<file path="src/rtl/color_sensor_scanner.sv">
`default_nettype none
// +----------------------------------------------------------------------+
// | color_sensor_scanner                                                 |
// | TCS3200-class filter sequencer, gated edge counter and classifier.   |
// | Rev 1.0                                                              |
// +----------------------------------------------------------------------+
module color_sensor_scanner #(
  parameter int         GATE_CYCLES   = 12_500_000,
  parameter int         SETTLE_CYCLES = 100_000,
  parameter int         CNT_W         = 25,
  parameter int         SCALE_SHIFT   = 3,
  parameter int         NUM_CH        = 3,
  parameter logic [1:0] FREQ_SCALE    = 2'b10,
  parameter int         MIN_LEVEL     = 700
) (
  input  logic             clk,
  input  logic             rst_n,
  input  logic             enable,
  input  logic             freq_in,
  output logic             s0,
  output logic             s1,
  output logic             s2,
  output logic             s3,
  output logic             oe_n,
  output logic [CNT_W-1:0] red_cnt,
  output logic [CNT_W-1:0] blue_cnt,
  output logic [CNT_W-1:0] green_cnt,
  output logic [CNT_W-1:0] clear_cnt,
  output logic [3:0]       ovf,
  output logic [1:0]       color_class,
  output logic             frame_valid
);

  localparam int c_tmax = (GATE_CYCLES > SETTLE_CYCLES) ? GATE_CYCLES : SETTLE_CYCLES;
  localparam int c_tw   = (c_tmax > 1) ? $clog2(c_tmax + 1) : 1;

  localparam logic [c_tw-1:0]  c_settle_last = c_tw'((SETTLE_CYCLES == 0) ? 0 : SETTLE_CYCLES - 1);
  localparam logic [c_tw-1:0]  c_gate_last   = c_tw'(GATE_CYCLES - 1);
  localparam logic [1:0]       c_last_ch     = 2'(NUM_CH - 1);
  localparam logic             c_no_settle   = (SETTLE_CYCLES == 0);
  localparam logic [CNT_W-1:0] c_cnt_max     = '1;
  localparam logic [63:0]      c_min_level   = 64'(MIN_LEVEL);

  typedef enum logic [2:0] {
    S_IDLE     = 3'd0,
    S_SETTLE   = 3'd1,
    S_GATE     = 3'd2,
    S_STORE    = 3'd3,
    S_CLASSIFY = 3'd4,
    S_PUBLISH  = 3'd5
  } state_t;

  state_t           r_state;
  logic [c_tw-1:0]  r_timer;
  logic [1:0]       r_ch;
  logic [CNT_W-1:0] r_raw;
  logic [CNT_W-1:0] r_shadow [4];
  logic             r_sync1;
  logic             r_sync2;
  logic             r_sync_prev;

  logic             w_edge;
  logic [CNT_W-1:0] w_scaled;
  logic             w_scale_sat;
  logic [1:0]       w_class;

  // Filter select order R, B, G, C maps to {s2,s3} = 00, 01, 11, 10.
  function automatic logic [1:0] filter_code(input logic [1:0] ch);
    case (ch)
      2'd0:    filter_code = 2'b00;
      2'd1:    filter_code = 2'b01;
      2'd2:    filter_code = 2'b11;
      default: filter_code = 2'b10;
    endcase
  endfunction

  assign s0 = FREQ_SCALE[1];
  assign s1 = FREQ_SCALE[0];

  always_ff @(posedge clk or negedge rst_n) begin
    if (!rst_n) begin
      r_sync1     <= 1'b0;
      r_sync2     <= 1'b0;
      r_sync_prev <= 1'b0;
    end else begin
      r_sync1     <= freq_in;
      r_sync2     <= r_sync1;
      r_sync_prev <= r_sync2;
    end
  end

  assign w_edge = r_sync2 & ~r_sync_prev;

  generate
    if (SCALE_SHIFT == 0) begin : g_no_shift
      assign w_scaled    = r_raw;
      assign w_scale_sat = 1'b0;
    end else begin : g_shift
      logic [CNT_W+SCALE_SHIFT-1:0] w_wide;
      assign w_wide      = {r_raw, {SCALE_SHIFT{1'b0}}};
      assign w_scale_sat = |w_wide[CNT_W+SCALE_SHIFT-1:CNT_W];
      assign w_scaled    = w_scale_sat ? c_cnt_max : w_wide[CNT_W-1:0];
    end
  endgenerate

  // Only the R/B/G shadows take part; a tie for the maximum is no winner.
  always_comb begin
    w_class = 2'd0;
    if ((r_shadow[0] > r_shadow[1]) && (r_shadow[0] > r_shadow[2])) begin
      if (64'(r_shadow[0]) > c_min_level) w_class = 2'd1;
    end else if ((r_shadow[2] > r_shadow[0]) && (r_shadow[2] > r_shadow[1])) begin
      if (64'(r_shadow[2]) > c_min_level) w_class = 2'd2;
    end else if ((r_shadow[1] > r_shadow[0]) && (r_shadow[1] > r_shadow[2])) begin
      if (64'(r_shadow[1]) > c_min_level) w_class = 2'd3;
    end
  end

  always_ff @(posedge clk or negedge rst_n) begin
    if (!rst_n) begin
      r_state     <= S_IDLE;
      r_timer     <= '0;
      r_ch        <= 2'd0;
      r_raw       <= '0;
      for (int i = 0; i < 4; i++) r_shadow[i] <= '0;
      s2          <= 1'b0;
      s3          <= 1'b0;
      oe_n        <= 1'b1;
      red_cnt     <= '0;
      blue_cnt    <= '0;
      green_cnt   <= '0;
      clear_cnt   <= '0;
      ovf         <= 4'd0;
      color_class <= 2'd0;
      frame_valid <= 1'b0;
    end else begin
      frame_valid <= 1'b0;
      if (!enable) begin
        // Abort: the partial frame is dropped, published outputs stay put.
        r_state <= S_IDLE;
        r_timer <= '0;
        r_ch    <= 2'd0;
        r_raw   <= '0;
        for (int i = 0; i < 4; i++) r_shadow[i] <= '0;
        ovf     <= 4'd0;
        {s2, s3} <= 2'b00;
        oe_n    <= 1'b1;
      end else begin
        case (r_state)
          S_IDLE, S_PUBLISH: begin
            oe_n     <= 1'b0;
            ovf      <= 4'd0;
            r_ch     <= 2'd0;
            {s2, s3} <= filter_code(2'd0);
            r_timer  <= '0;
            r_raw    <= '0;
            r_state  <= c_no_settle ? S_GATE : S_SETTLE;
          end
          S_SETTLE: begin
            r_raw <= '0;
            if (r_timer == c_settle_last) begin
              r_timer <= '0;
              r_state <= S_GATE;
            end else begin
              r_timer <= r_timer + 1'b1;
            end
          end
          S_GATE: begin
            if (w_edge) begin
              if (r_raw == c_cnt_max) ovf[r_ch] <= 1'b1;
              else                    r_raw     <= r_raw + 1'b1;
            end
            if (r_timer == c_gate_last) begin
              r_timer <= '0;
              r_state <= S_STORE;
            end else begin
              r_timer <= r_timer + 1'b1;
            end
          end
          S_STORE: begin
            r_shadow[r_ch] <= w_scaled;
            if (w_scale_sat) ovf[r_ch] <= 1'b1;
            r_raw <= '0;
            if (r_ch == c_last_ch) begin
              r_state <= S_CLASSIFY;
            end else begin
              r_ch     <= r_ch + 2'd1;
              {s2, s3} <= filter_code(r_ch + 2'd1);
              r_timer  <= '0;
              r_state  <= c_no_settle ? S_GATE : S_SETTLE;
            end
          end
          S_CLASSIFY: begin
            // Outputs and strobe land together in the PUBLISH cycle.
            red_cnt     <= r_shadow[0];
            blue_cnt    <= r_shadow[1];
            green_cnt   <= r_shadow[2];
            clear_cnt   <= r_shadow[3];
            color_class <= w_class;
            frame_valid <= 1'b1;
            r_state     <= S_PUBLISH;
          end
          default: r_state <= S_IDLE;
        endcase
      end
    end
  end

endmodule
`default_nettype wire

</file>
<file path="config.mk">
export PLATFORM = asap7
export DESIGN_NAME = color_sensor_scanner
export DESIGN_NICKNAME = d
export VERILOG_FILES = /design/src/rtl/color_sensor_scanner.sv
export SDC_FILE = /design/constraint.sdc
export NUM_CORES = 1
export LEC_CHECK = 0
export BUFFER_PORTS_ARGS = -buffer_cell BUFx2_ASAP7_75t_R
export CAP_MARGIN = 20
export CORE_MARGIN = 2
export CORE_UTILIZATION = 25
export CORNER = TC
export DETAILED_ROUTE_END_ITERATION = 12
export REMOVE_ABC_BUFFERS = 1
export SKIP_CTS_REPAIR_TIMING = 1
export SYNTH_ARGS = -nofsm -noshare
export SYNTH_HDL_FRONTEND = slang
export SYNTH_SLANG_ARGS = --single-unit
</file>
<file path="constraint.sdc">
# times in ps, capacitances in fF
create_clock -name clk -period 580 [get_ports clk]
set_input_delay 29 -clock clk [delete_from_list [all_inputs] [get_ports clk]]
set_output_delay 29 -clock clk [all_outputs]
set_load 2 [all_outputs]
</file>
; After elaboration in Yosys (flattened, before gate mapping)
; Index checks and enable logic that the tools add are counted.
; Widths: inputs -> output; s select.
[op_classes]
addsub = 3
order_cmp = 13
n_eq_ne = 24
n_mux = 47
bitwise = 4
reduce_logical = 16
[op_table]
columns = operator, n
row1 = $mux 100, 2
row2 = $gt 25x25->1, 6
row3 = $mux 25, 5
row4 = $bwmux 100, 1
row5 = $mux 24, 4
row6 = $pmux 24 s4, 1
row7 = $gt 25x10->1 const B, 3
row8 = $demux 25 s2, 1
row9 = $pmux 25 s2, 1
row10 = $add 25x1->25 const B, 1
row11 = $eq 25x25->1 const B, 1
row12 = $add 24x1->24 const B, 1
row13 = $eq 24x17->1 const B, 1
row14 = $eq 24x24->1 const B, 1
row15 = $ne 3x3->1 const B, 7
row16 = $mux 4, 4
row17 = $pmux 3 s5, 1
row18 = $mux 2, 7
row19 = $mux 3, 4
row20 = $pmux 4 s3, 1
row21 = $mux 1, 10
row22 = $reduce_and 2->1, 4
row23 = $eq 3x2->1 const B, 2
row24 = $eq 3x3->1 const B, 2
row25 = 29 further kinds, 36
[word_totals]
register_bits = 267
input_bits = 4
output_inout_bits = 112
word_cells = 128

; Depth between registers and ports, before layout
; Gate-level depths: netlist of run 1.
[depth]
word_depth = 9
depth_mapped = 11

; Worst setup path after synthesis of run 1
; Ideal clock, no wire load.
[synth_path]
path_type = flip-flop to flip-flop
start = register r_raw[2]
end = register r_raw[4]
arrival_ps = 450.9
required_ps = 571.4
path_slack_ps = 120.4
path_stages_with_launch = 12
path_buffers = 3
path_cell_list = DFFASRHQNx1 -> OR4x1 -> OR5x1 -> BUFx3 -> OR3x1 -> OR5x1 -> AOI21x1 -> OR4x1 -> BUFx6f -> BUFx6f -> OAI21x1 -> OA21x2
[synth_via]
elab_chain_len = 5
word_cells_on_any_way = 8
cone_classes = add/sub: 1 / eq/ne: 2 / mux: 4 / reduce/logical: 1
[synth_rtl]
columns = item, line_no
row1 = from (decl), 56  ; logic [CNT_W-1:0] r_raw;
row2 = from (signal assigned), 170  ; else r_raw <= r_raw + 1'b1;
row3 = $add 25x1->25, 170
row4 = $mux 25, 169  ; if (r_raw == c_cnt_max) ovf[r_ch] <= 1'b1;
row5 = $mux 25, 168  ; if (w_edge) begin
row6 = $pmux 25 s2, 148  ; case (r_state)
row7 = $mux 25, 137  ; if (!enable) begin
; Several ways; a longest one is shown, not always the timed one. The select of a mux whose other input is x is not followed.
; A chain may end at the register's enable or synchronous reset.

; Final worst setup path of run 1
[layout_path]
start = register r_raw[2]
end = register r_raw[9]
; The elaborated chain is that of the path after synthesis.

==> results of run 1 <==
[sequential cells by signal (all words and copies together), names as in the netlist]
signal and count:
blue_cnt 23, clear_cnt 23, color_class 2, frame_valid 1
green_cnt 23, oe_n 1, ovf 4, r_ch 1
r_raw 25, r_shadow 92, r_state 3, r_sync1 1
r_sync2 1, r_sync_prev 1, r_timer 24, red_cnt 23
s2 1, s3 1
[final cells by class]
class,count,area share [%]
flip-flops and latches,250,42.2
multi-input cells,770,38.1
repair buffers,142,5.04
tie cells,252,4.91
inverters,182,3.56
well taps,258,3.35
clock buffers,19,2.42
clock inverters,9,0.377
[synthesized netlist by cell type]
library cell / n / area [µm²]
AND2x2: 54 / 4.72
AND3x1: 23 / 2.01
AND4x1: 18 / 1.84
AND5x1: 8 / 0.933
AO211x2: 2 / 0.467
AO21x1: 48 / 4.20
AO221x1: 6 / 0.875
AO22x1: 12 / 1.57
AO31x2: 2 / 0.467
AO32x1: 4 / 0.467
AOI211x1: 4 / 0.700
AOI21x1: 13 / 1.52
AOI221x1: 3 / 0.612
AOI22x1: 7 / 1.02
BUFx2: 101 / 7.36
BUFx3: 1 / 0.0875
BUFx6f: 2 / 0.292
DFFASRHQNx1: 250 / 94.8
INVx1: 182 / 7.96
MAJx2: 12 / 1.57
NAND2x1: 126 / 11.0
NAND3x1: 4 / 0.642
NOR2x1: 17 / 1.49
OA211x2: 18 / 2.10
OA21x2: 121 / 12.3
OA222x2: 3 / 0.525
OA22x2: 5 / 0.729
OA31x2: 1 / 0.219
OAI21x1: 39 / 4.55
OAI22x1: 93 / 13.6
OR2x2: 14 / 1.22
OR3x1: 32 / 2.80
OR4x1: 19 / 1.94
OR5x1: 10 / 1.17
TIEHIx1: 1 / 0.0437
TIELOx1: 1 / 0.0437
XNOR2x2: 42 / 6.74
XOR2x2: 10 / 1.60
[critical path: stages (launching register included)]
cell         delay (ps)
DFFASRHQNx1          81
OR4x1                62
OR5x1                81
OR3x1                54
OR5x1                62
AOI21x1              23
OR4x1                23
BUFx3                37
OA21x2               35
NOR2x1                9
[report_power, final]
group | total, mW | internal (mW) | switching (mW)
combinational | 0.155 | 0.0678 | 0.0874
sequential | 0.393 | 0.376 | 0.0171
clock | 0.399 | 0.206 | 0.193
[layer usage]
metal / share of wire [%] / global-route usage (%) / vias to the layer above
M7: 0 / 0 / -
M6: 0.022 / 0 / 0
M5: 3.6 / 1.24 / 2
M4: 8.5 / 1.59 / 96
M3: 48 / 10.1 / 672
M2: 40 / 12.4 / 7734
M1: - / - / 4763
[cells by family (layout without fill, tap and decap cells)]
| kind of cell | after synthesis | count (layout) | share of synthesized area, % |
|---|---|---|---|
| buffers and inverters | 286 | 352 | 8.00 |
| AND/OR/NAND/NOR | 325 | 325 | 15.2 |
| other | 2 | 252 | 0.0446 |
| adder cells (fa/ha/maj) | 12 | 12 | 0.803 |
| AO/OA/AOI/OAI | 381 | 381 | 23.4 |
| XOR/XNOR | 52 | 52 | 4.25 |
| flip-flops | 250 | 250 | 48.3 |
[metrics by stage]
stage | hold slack [ps] | util (%) | worst slack (ps) | power (mW) | std cells
finish | 1.91 | 28.9 | 94.0 | 0.947 | 1882
floorplan | 2.33 | - | -553 | 0.498 | 1454
CTS | -61.7 | 28.8 | 97.7 | 0.959 | 1871
global route | 0.769 | 28.9 | 80.8 | 0.985 | 1882
global placement | 35.0 | 28.0 | 109 | 0.559 | 1843
detailed placement | 34.9 | 28.0 | 103 | 0.560 | 1843
[path summary, 6_finish.rpt]
kind                                           start                        end  slack (ps)
worst max-delay path            r_raw[2]$_DFFE_PN0P_       r_raw[9]$_DFFE_PN0P_          94
worst min-delay path                          enable        r_ch[0]$_DFFE_PN0P_           2
worst max register to register  r_raw[2]$_DFFE_PN0P_       r_raw[9]$_DFFE_PN0P_          94
worst min register to register     r_sync1$_DFF_PN0_          r_sync2$_DFF_PN0_          47
max in group asynchronous                      rst_n           oe_n$_DFFE_PN1P_         418
min in group asynchronous                      rst_n  clear_cnt[10]$_DFFE_PN0P_           8
==> reports/metrics.cfg, run 1 <==
[synthesis]
avgSynthCellArea_um2 = 0.150
ys_ff_latch = 250
yosys_warnings = 1
syn_area_um2 = 196
synth_cell_type_count = 38
ys_seq_area_share_pct = 48.3
postSynthCellCount = 1308

[placement]
portBuffers = 113
place.gp.congestion = 0.551
dpl.hpwl_mm = 3.29
post_dp_cell_area_um2 = 217

[grt]
gr-usage-all-layers_pct = 5.19
grt_pass1_vias = 11873
grt_pass1_wl_mm = 6.97
grt_overflow_total = 0
grt_max_degree = 114

[job]
maxCapViolCount = 0

[detailed_routing]
wl_per_cell_um = 2.43
antenna_left = 0
num_vias = 13267
via_per_inst = 7.05
routed-wl-m3_mm = 2.19
totalWireLength_mm = 4.58
drc_errors = 0
wirelength_m2_mm = 1.84
first_iter_violations = 306
route.m4.wl_um = 389
dr.pass1.iters = 4

[setup_path]
path_class = reg -> reg
cp.required_ps = 656
r2r_cells = 9
path_max_fanout = 17
arrival_ps = 562
worst_setup_path_end_kind = flip-flop
critPathLaunchType = flip-flop

[cells_and_area]
stdcell_area_um2 = 225
fillerInstances = 3465
layout-drive-gt1-share_pct = 28.0
layout_commonest_cell = TIEHIx1
antenna_cells = 0
layout.cells.most_common_list = TIEHIx1 (251), DFFASRHQNx1 (250), INVx1 (181)
final_nets = 1618
multi_input_area_um2 = 85.6
syn2layout_area_growth_pct = 14.4
ff_latch_area_um2 = 94.8

[pwr]
cellPowerDensity_nw_per_um2 = 4220
ir_drop_mv = 2.19
p_leak_nw = 167

[timing]
hold_violations = 0
fin_skew_ps = 9.00
post-route-min-period_ps = 486
tns_ps = 0
setup_viol = 0
worst_pin_slew_ps = 322
fmax_mhz = 2060
max_slew_margin_pct = -0.484
rsz0062_at_grt = false
period_share_pct = 83.8
drv_slew = 8

[die]
dieArea_um2 = 1020
dieWidth_um = 32.0
coreArea_um2 = 776
die_h_um = 32.0
ios = 116
initial_utilization_pct = 25.3
rows = 103

[worst_hold_path]
hold_path_class = in -> reg
hold_depth = 3

[run_status]
violations = max-slew violations
status = finished with violations

[clock_tree]
cts_made_buffers = 16
clk_latency_ps = 88
htreeDepth = 1
cts.sinks = 250
cts_tree = done
root_buffer = BUFx8
clock_path_buffers = 3
clkTransAtPathRegs_ps = 18

(Power assumes the default switching activity.)
==> run 2, diff against run 1 <==
==> constraint.sdc (replaced) <==
# times in ps, capacitances in fF
create_clock -name clk -period 432 [get_ports clk]
set_input_delay 21.6 -clock clk [delete_from_list [all_inputs] [get_ports clk]]
set_output_delay 21.6 -clock clk [all_outputs]
set_load 2 [all_outputs]
==> reports/metrics.cfg, run 2 (synthesized netlist as in run 1, its figures left out) <==
[detailed_routing]
drc_errors = 0  ; unchanged
wl_per_cell_um = 2.40  ; -1.3%
dr.pass1.iters = 4  ; unchanged
antenna_left = 0  ; unchanged
num_vias = 13304  ; +0.28%
first_iter_violations = 271  ; -11%
via_per_inst = 6.94  ; -1.6%
totalWireLength_mm = 4.60  ; +0.50%

[setup_path]
cp.required_ps = 510  ; -146 ps
endpoint = r_raw[9]$_DFFE_PN0P_
cp-startpoint = r_raw[3]$_DFFE_PN0P_
regToRegStartpoint = r_raw[3]$_DFFE_PN0P_
path_max_fanout = 17  ; unchanged
arrival_ps = 491  ; -71 ps
worst_setup_path_end_kind = flip-flop
critPathLaunchType = flip-flop
reg2reg_slack_ps = 19  ; -75 ps
path_class = reg -> reg
r2r_cells = 9  ; unchanged
timing.rr.end = r_raw[9]$_DFFE_PN0P_

[cells_and_area]
layout-drive-gt1-share_pct = 29.5  ; +1.5 points
multi_input_area_um2 = 85.6  ; unchanged
largest-register = r_shadow
ff_latch_area_um2 = 94.8  ; unchanged
fin_util_pct = 29.3  ; +0.41 points
layout_commonest_cell = TIEHIx1
fillerInstances = 3496  ; +0.89%
antenna_cells = 0  ; unchanged
syn2layout_area_growth_pct = 16.0
reg_top3 = r_shadow x92, r_raw x25, r_timer x24
layout.cells.non_filler = 1917  ; +1.9%
final_nets = 1653  ; +2.2%
largest_register_ffs = 92  ; unchanged
layout.cells.most_common_list = TIEHIx1 (251), DFFASRHQNx1 (250), INVx1 (181)

[placement]
place_inst = 1878  ; +1.9%
portBuffers = 113  ; unchanged
dp_slack_ps = 26.2  ; -77.1 ps
place.gp.congestion = 0.558  ; +1.1%
dpl.hpwl_mm = 3.36  ; +2.2%

[pwr]
p_leak_nw = 173  ; +3.9%
cellPowerDensity_nw_per_um2 = 5680  ; +35%
ir_drop_mv = 3.12  ; +42%
total_power_mw = 1.29  ; +37%

[timing]
post-route-min-period_ps = 413  ; -73.5 ps
hold_violations = 0  ; unchanged
worst_pin_slew_ps = 229  ; -92.9 ps
drv_slew = 0  ; -8
fin_skew_ps = 7.44  ; -1.56 ps
max_slew_margin_pct = 28.5  ; +29 points
setup_viol = 0  ; unchanged
fmax_mhz = 2420  ; +18%
rsz0062_at_grt = false
timing.hold.ws_ps = 4.79  ; +2.88 ps
period_share_pct = 95.5  ; +12 points
finalWorstSetupSlack_ps = 19.5  ; -74.5 ps

[clock_tree]
clkTransAtPathRegs_ps = 16  ; -2 ps
clk_latency_ps = 86  ; about the same
htreeDepth = 1  ; unchanged
clock_path_buffers = 3  ; unchanged
cts_tree = done
cts_made_buffers = 16  ; unchanged
cts.sinks = 250  ; unchanged
root_buffer = BUFx8

[grt]
grt_overflow_total = 0  ; unchanged
grt_max_degree = 124  ; +8.8%
gr-usage-all-layers_pct = 5.23  ; +0.035 points
grt_pass1_wl_mm = 7.01  ; +0.59%
grt_pass1_vias = 12027  ; +1.3%

[die]
coreArea_um2 = 776  ; unchanged
die_h_um = 32.0  ; unchanged
ios = 116  ; unchanged
dieWidth_um = 32.0  ; unchanged
dieArea_um2 = 1020  ; unchanged
rows = 103  ; unchanged
initial_utilization_pct = 25.3  ; unchanged

[job]
maxCapViolCount = 0  ; unchanged

[worst_hold_path]
hold_path_class = in -> reg
hold_depth = 4  ; +1

[run_status]
status = finished clean

-- run 2: cell count changes in the layout (fill, tap and decap cells not counted), moves of 2 or more --
cell,before,now
INVx6,0,3
BUFx10,2,6
BUFx6f,4,2
INVx4,6,2
BUFx3,14,49
-- run 2: metrics by stage --
stage                     area, µm²  setup TNS, ps
after global routing            228              0
after floorplan                 199         -43545
after detailed placement        220              0
after global placement          220              0
after CTS                       227              0
final                           228              0
-- run 2: worst max-delay path, cell delays in order, from the launching register on --
cell and delay [ps]:
DFFASRHQNx1 64, OR4x1 45, OR5x1 53, OR3x1 46, OR5x1 63, AOI21x1 23
OR4x1 23, BUFx3 40, OA21x2 35, NOR2x1 10
-- run 2: layer usage --
metal,global-route usage (%),wire length (µm)
M2,12.3,1820
M3,10.3,2230
M4,1.56,381
M5,1.25,166
M6,0,0
M7,0,0
-- run 2: worst min path at each step --
| stage | slack, ps | startpoint | end |
|---|---|---|---|
| after floorplan | -5 | rst_n | oe_n$_DFFE_PN1P_ |
| after global placement | 27 | rst_n | frame_valid$_DFF_PN0_ |
| after detailed placement | 27 | rst_n | frame_valid$_DFF_PN0_ |
| after CTS | -71 | rst_n | frame_valid$_DFF_PN0_ |
| after global routing | 2 | enable | r_raw[0]$_DFFE_PN0P_ |
| final | 5 | enable | r_raw[24]$_DFFE_PN0P_ |
-- run 2: final cells by class --
type / instances / share of cell area, %
flip-flops and latches: 250 / 41.6
well taps: 258 / 3.30
multi-input cells: 770 / 37.6
clock buffers: 22 / 2.64
tie cells: 252 / 4.84
repair buffers: 177 / 6.21
inverters: 182 / 3.51
clock inverters: 6 / 0.263
-- run 2: power breakdown --
part	switching [mW]	leakage (nW)	internal [mW]	total, mW
combinational	0.119	124	0.0926	0.212
clock	0.255	10.1	0.300	0.556
sequential	0.0220	39.4	0.505	0.527
==> run 3, diff against run 2 <==
--- a/config.mk
+++ b/config.mk
@@ -8,7 +8,7 @@
 export BUFFER_PORTS_ARGS = -buffer_cell BUFx2_ASAP7_75t_R
 export CAP_MARGIN = 20
 export CORE_MARGIN = 2
-export CORE_UTILIZATION = 25
+export CORE_UTILIZATION = 30
 export CORNER = TC
 export DETAILED_ROUTE_END_ITERATION = 12
 export REMOVE_ABC_BUFFERS = 1
==> constraint.sdc (replaced) <==
# times in ps, capacitances in fF
create_clock -name clk -period 430 [get_ports clk]
set_input_delay 21.5 -clock clk [delete_from_list [all_inputs] [get_ports clk]]
set_output_delay 21.5 -clock clk [all_outputs]
set_load 2 [all_outputs]
==> reports/metrics.cfg, run 3 (synthesized netlist as in run 1, its figures left out) <==
[die]
ios = 116  ; unchanged
dieArea_um2 = 875  ; -15%
rows = 94  ; -8.7%
coreArea_um2 = 647  ; -17%
die_h_um = 29.6  ; -7.6%
dieWidth_um = 29.6  ; -7.6%
initial_utilization_pct = 30.3  ; +5.1 points

[pwr]
p_leak_nw = 173  ; -0.14%
ir_drop_mv = 2.46  ; -21%
switching_share_pct = 30.7  ; +0.091 points
power_frac_clock_pct = 42.2  ; -0.8 points
p_switching_mw = 0.394  ; -0.54%
power_frac_comb_pct = 16.6  ; +0.2 points
cellPowerDensity_nw_per_um2 = 5660  ; -0.43%
p_seq_share_pct = 41.2  ; +0.5 points
intPower_mw = 0.889  ; -0.96%

[cells_and_area]
syn2layout_area_growth_pct = 15.6
fillerInstances = 3028  ; -13%
layout.cells.non_filler = 1891  ; -1.4%
layout_commonest_cell = TIEHIx1
largest_register_ffs = 92  ; unchanged
ff_latch_area_um2 = 94.8  ; unchanged
largest-register = r_shadow
layout-drive-gt1-share_pct = 29.4  ; -0.17 points
antenna_cells = 0  ; unchanged
final_nets = 1650  ; -0.18%
multi_input_area_um2 = 85.6  ; unchanged
reg_top3 = r_shadow x92, r_raw x25, r_timer x24
layout.cells.most_common_list = TIEHIx1 (251), DFFASRHQNx1 (250), INVx1 (181)

[setup_path]
path_delay_family = simple AND/OR/NAND/NOR gates
path_max_fanout = 17  ; unchanged
r2r_cells = 9  ; unchanged
path_class = reg -> reg
timing.rr.end = r_raw[9]$_DFFE_PN0P_
path_common_cell = OR4x1
reg2reg_slack_ps = 31  ; +12 ps
cp.required_ps = 504  ; -6 ps
cp.buffers_inverters = 1  ; unchanged
arrival_ps = 473  ; -18 ps
critPathSlowestCell = DFFASRHQNx1
cpPeakStageDelay_ps = 62  ; -3 ps
worstPathCellList = OR4x1, OR4x1, OR3x1, OR5x1, AOI21x1, OR4x1, BUFx3, OA21x2, NOR2x1
critPathLaunchType = flip-flop
worst_setup_path_end_kind = flip-flop
regToRegStartpoint = r_raw[11]$_DFFE_PN0P_

[grt]
grt_overflow_total = 0  ; unchanged
grt_pass1_wl_mm = 6.84  ; -2.4%
grt_max_degree = 101  ; -19%
gr-usage-all-layers_pct = 6.04  ; +0.82 points
grt_pass1_vias = 11835  ; -1.6%

[timing]
worst_pin_slew_ps = 226  ; -2.65 ps
tns_ps = 0  ; unchanged
setup_viol = 0  ; unchanged
post-route-min-period_ps = 399  ; -13.7 ps
rsz0062_at_grt = false
hold_violations = 0  ; unchanged
period_share_pct = 92.7  ; -2.7 points
drv_slew = 0  ; unchanged
fin_skew_ps = 9.35  ; +1.90 ps
fmax_mhz = 2510  ; +3.4%
max_slew_margin_pct = 29.4  ; +0.83 points

[placement]
place.gp.congestion = 0.563  ; +0.97%
dpl.hpwl_mm = 3.25  ; -3.4%
place_inst = 1854  ; -1.3%
portBuffers = 113  ; unchanged

[clock_tree]
clkTransAtPathRegs_ps = 17  ; about the same
clk_latency_ps = 87  ; about the same
cts_made_buffers = 16  ; unchanged
cts.sinks = 250  ; unchanged
cts_tree = done
root_buffer = BUFx8
htreeDepth = 1  ; unchanged
clock_path_buffers = 3  ; unchanged

[detailed_routing]
totalWireLength_mm = 4.50  ; -2.1%
dr.pass1.iters = 4  ; unchanged
drc_errors = 0  ; unchanged
antenna_left = 0  ; unchanged
wl_per_cell_um = 2.38  ; -0.78%
via_per_inst = 7.09  ; +2.1%
first_iter_violations = 277  ; +2.2%
num_vias = 13402  ; +0.74%

[worst_hold_path]
hold_depth = 4  ; unchanged
holdCritStartpoint = enable
hold_path_end = r_raw[24]$_DFFE_PN0P_
hold_path_class = in -> reg

[run_status]
status = finished clean

[job]
maxCapViolCount = 0  ; unchanged

## run 3: cell types whose count changed in the layout (fill, tap and decap cells not counted), sizes merged
cell	before	now
BUF	199	196
INV	188	187
## run 3: per-stage QoR
stage | worst slack, ps | hold WS, ps | cell area [µm²] | power [mW] | utilization [%]
2_1_floorplan | -703 | -5.17 | 199 | 0.671 | -
3_3_place_gp | 43.7 | 27.2 | 220 | 0.754 | 34.0
3_5_place_dp | 39.0 | 27.3 | 220 | 0.755 | 34.0
4_1_cts | 29.8 | -68.2 | 226 | 1.30 | 34.9
5_1_grt | 20.3 | 1.43 | 227 | 1.33 | 35.1
6_report | 31.2 | 3.69 | 227 | 1.28 | 35.1
## run 3: final cells by class
class	count	area share (%)
multi-input combinational	770	37.8
timing repair buffer	174	6.25
tie	252	4.86
clock buffer	22	2.57
clock inverter	5	0.206
inverter	182	3.52
tap	236	3.03
sequential	250	41.8
## run 3: tightest hold or removal path: stages
cell and delay [ps]:
BUFx2 15, BUFx2 30, OAI21x1 20, NOR2x1 14
## run 3: worst max path at each step
stage / from / endpoint / slack (ps) / cells after the start
floorplan: r_state[0]$_DFFE_PN0P_ / blue_cnt[2]$_DFFE_PN0P_ / -703 / 5
global placement: r_raw[3]$_DFFE_PN0P_ / r_raw[9]$_DFFE_PN0P_ / 44 / 9
detailed placement: r_raw[3]$_DFFE_PN0P_ / r_raw[9]$_DFFE_PN0P_ / 39 / 9
CTS: r_raw[11]$_DFFE_PN0P_ / r_raw[9]$_DFFE_PN0P_ / 30 / 9
global route: r_raw[3]$_DFFE_PN0P_ / r_raw[9]$_DFFE_PN0P_ / 20 / 9
finish: r_raw[11]$_DFFE_PN0P_ / r_raw[9]$_DFFE_PN0P_ / 31 / 9
## run 3: metal layers
layer	vias up	global-route usage (%)	wire length, µm
M6	0	0	0
M4	90	1.41	340
M2	7842	14.6	1810
M5	0	0.886	106
M1	4826	-	-
M7	-	0	0
M3	644	12.5	2250
## run 3: power groups by stage
stage               clock network, mW  registers [mW]  logic, mW
finish                          0.542           0.528      0.213
global route                    0.569           0.530      0.229
CTS                             0.550           0.529      0.216
detailed placement                  0           0.540      0.215
global placement                    0           0.540      0.215
floorplan                           0           0.538      0.133
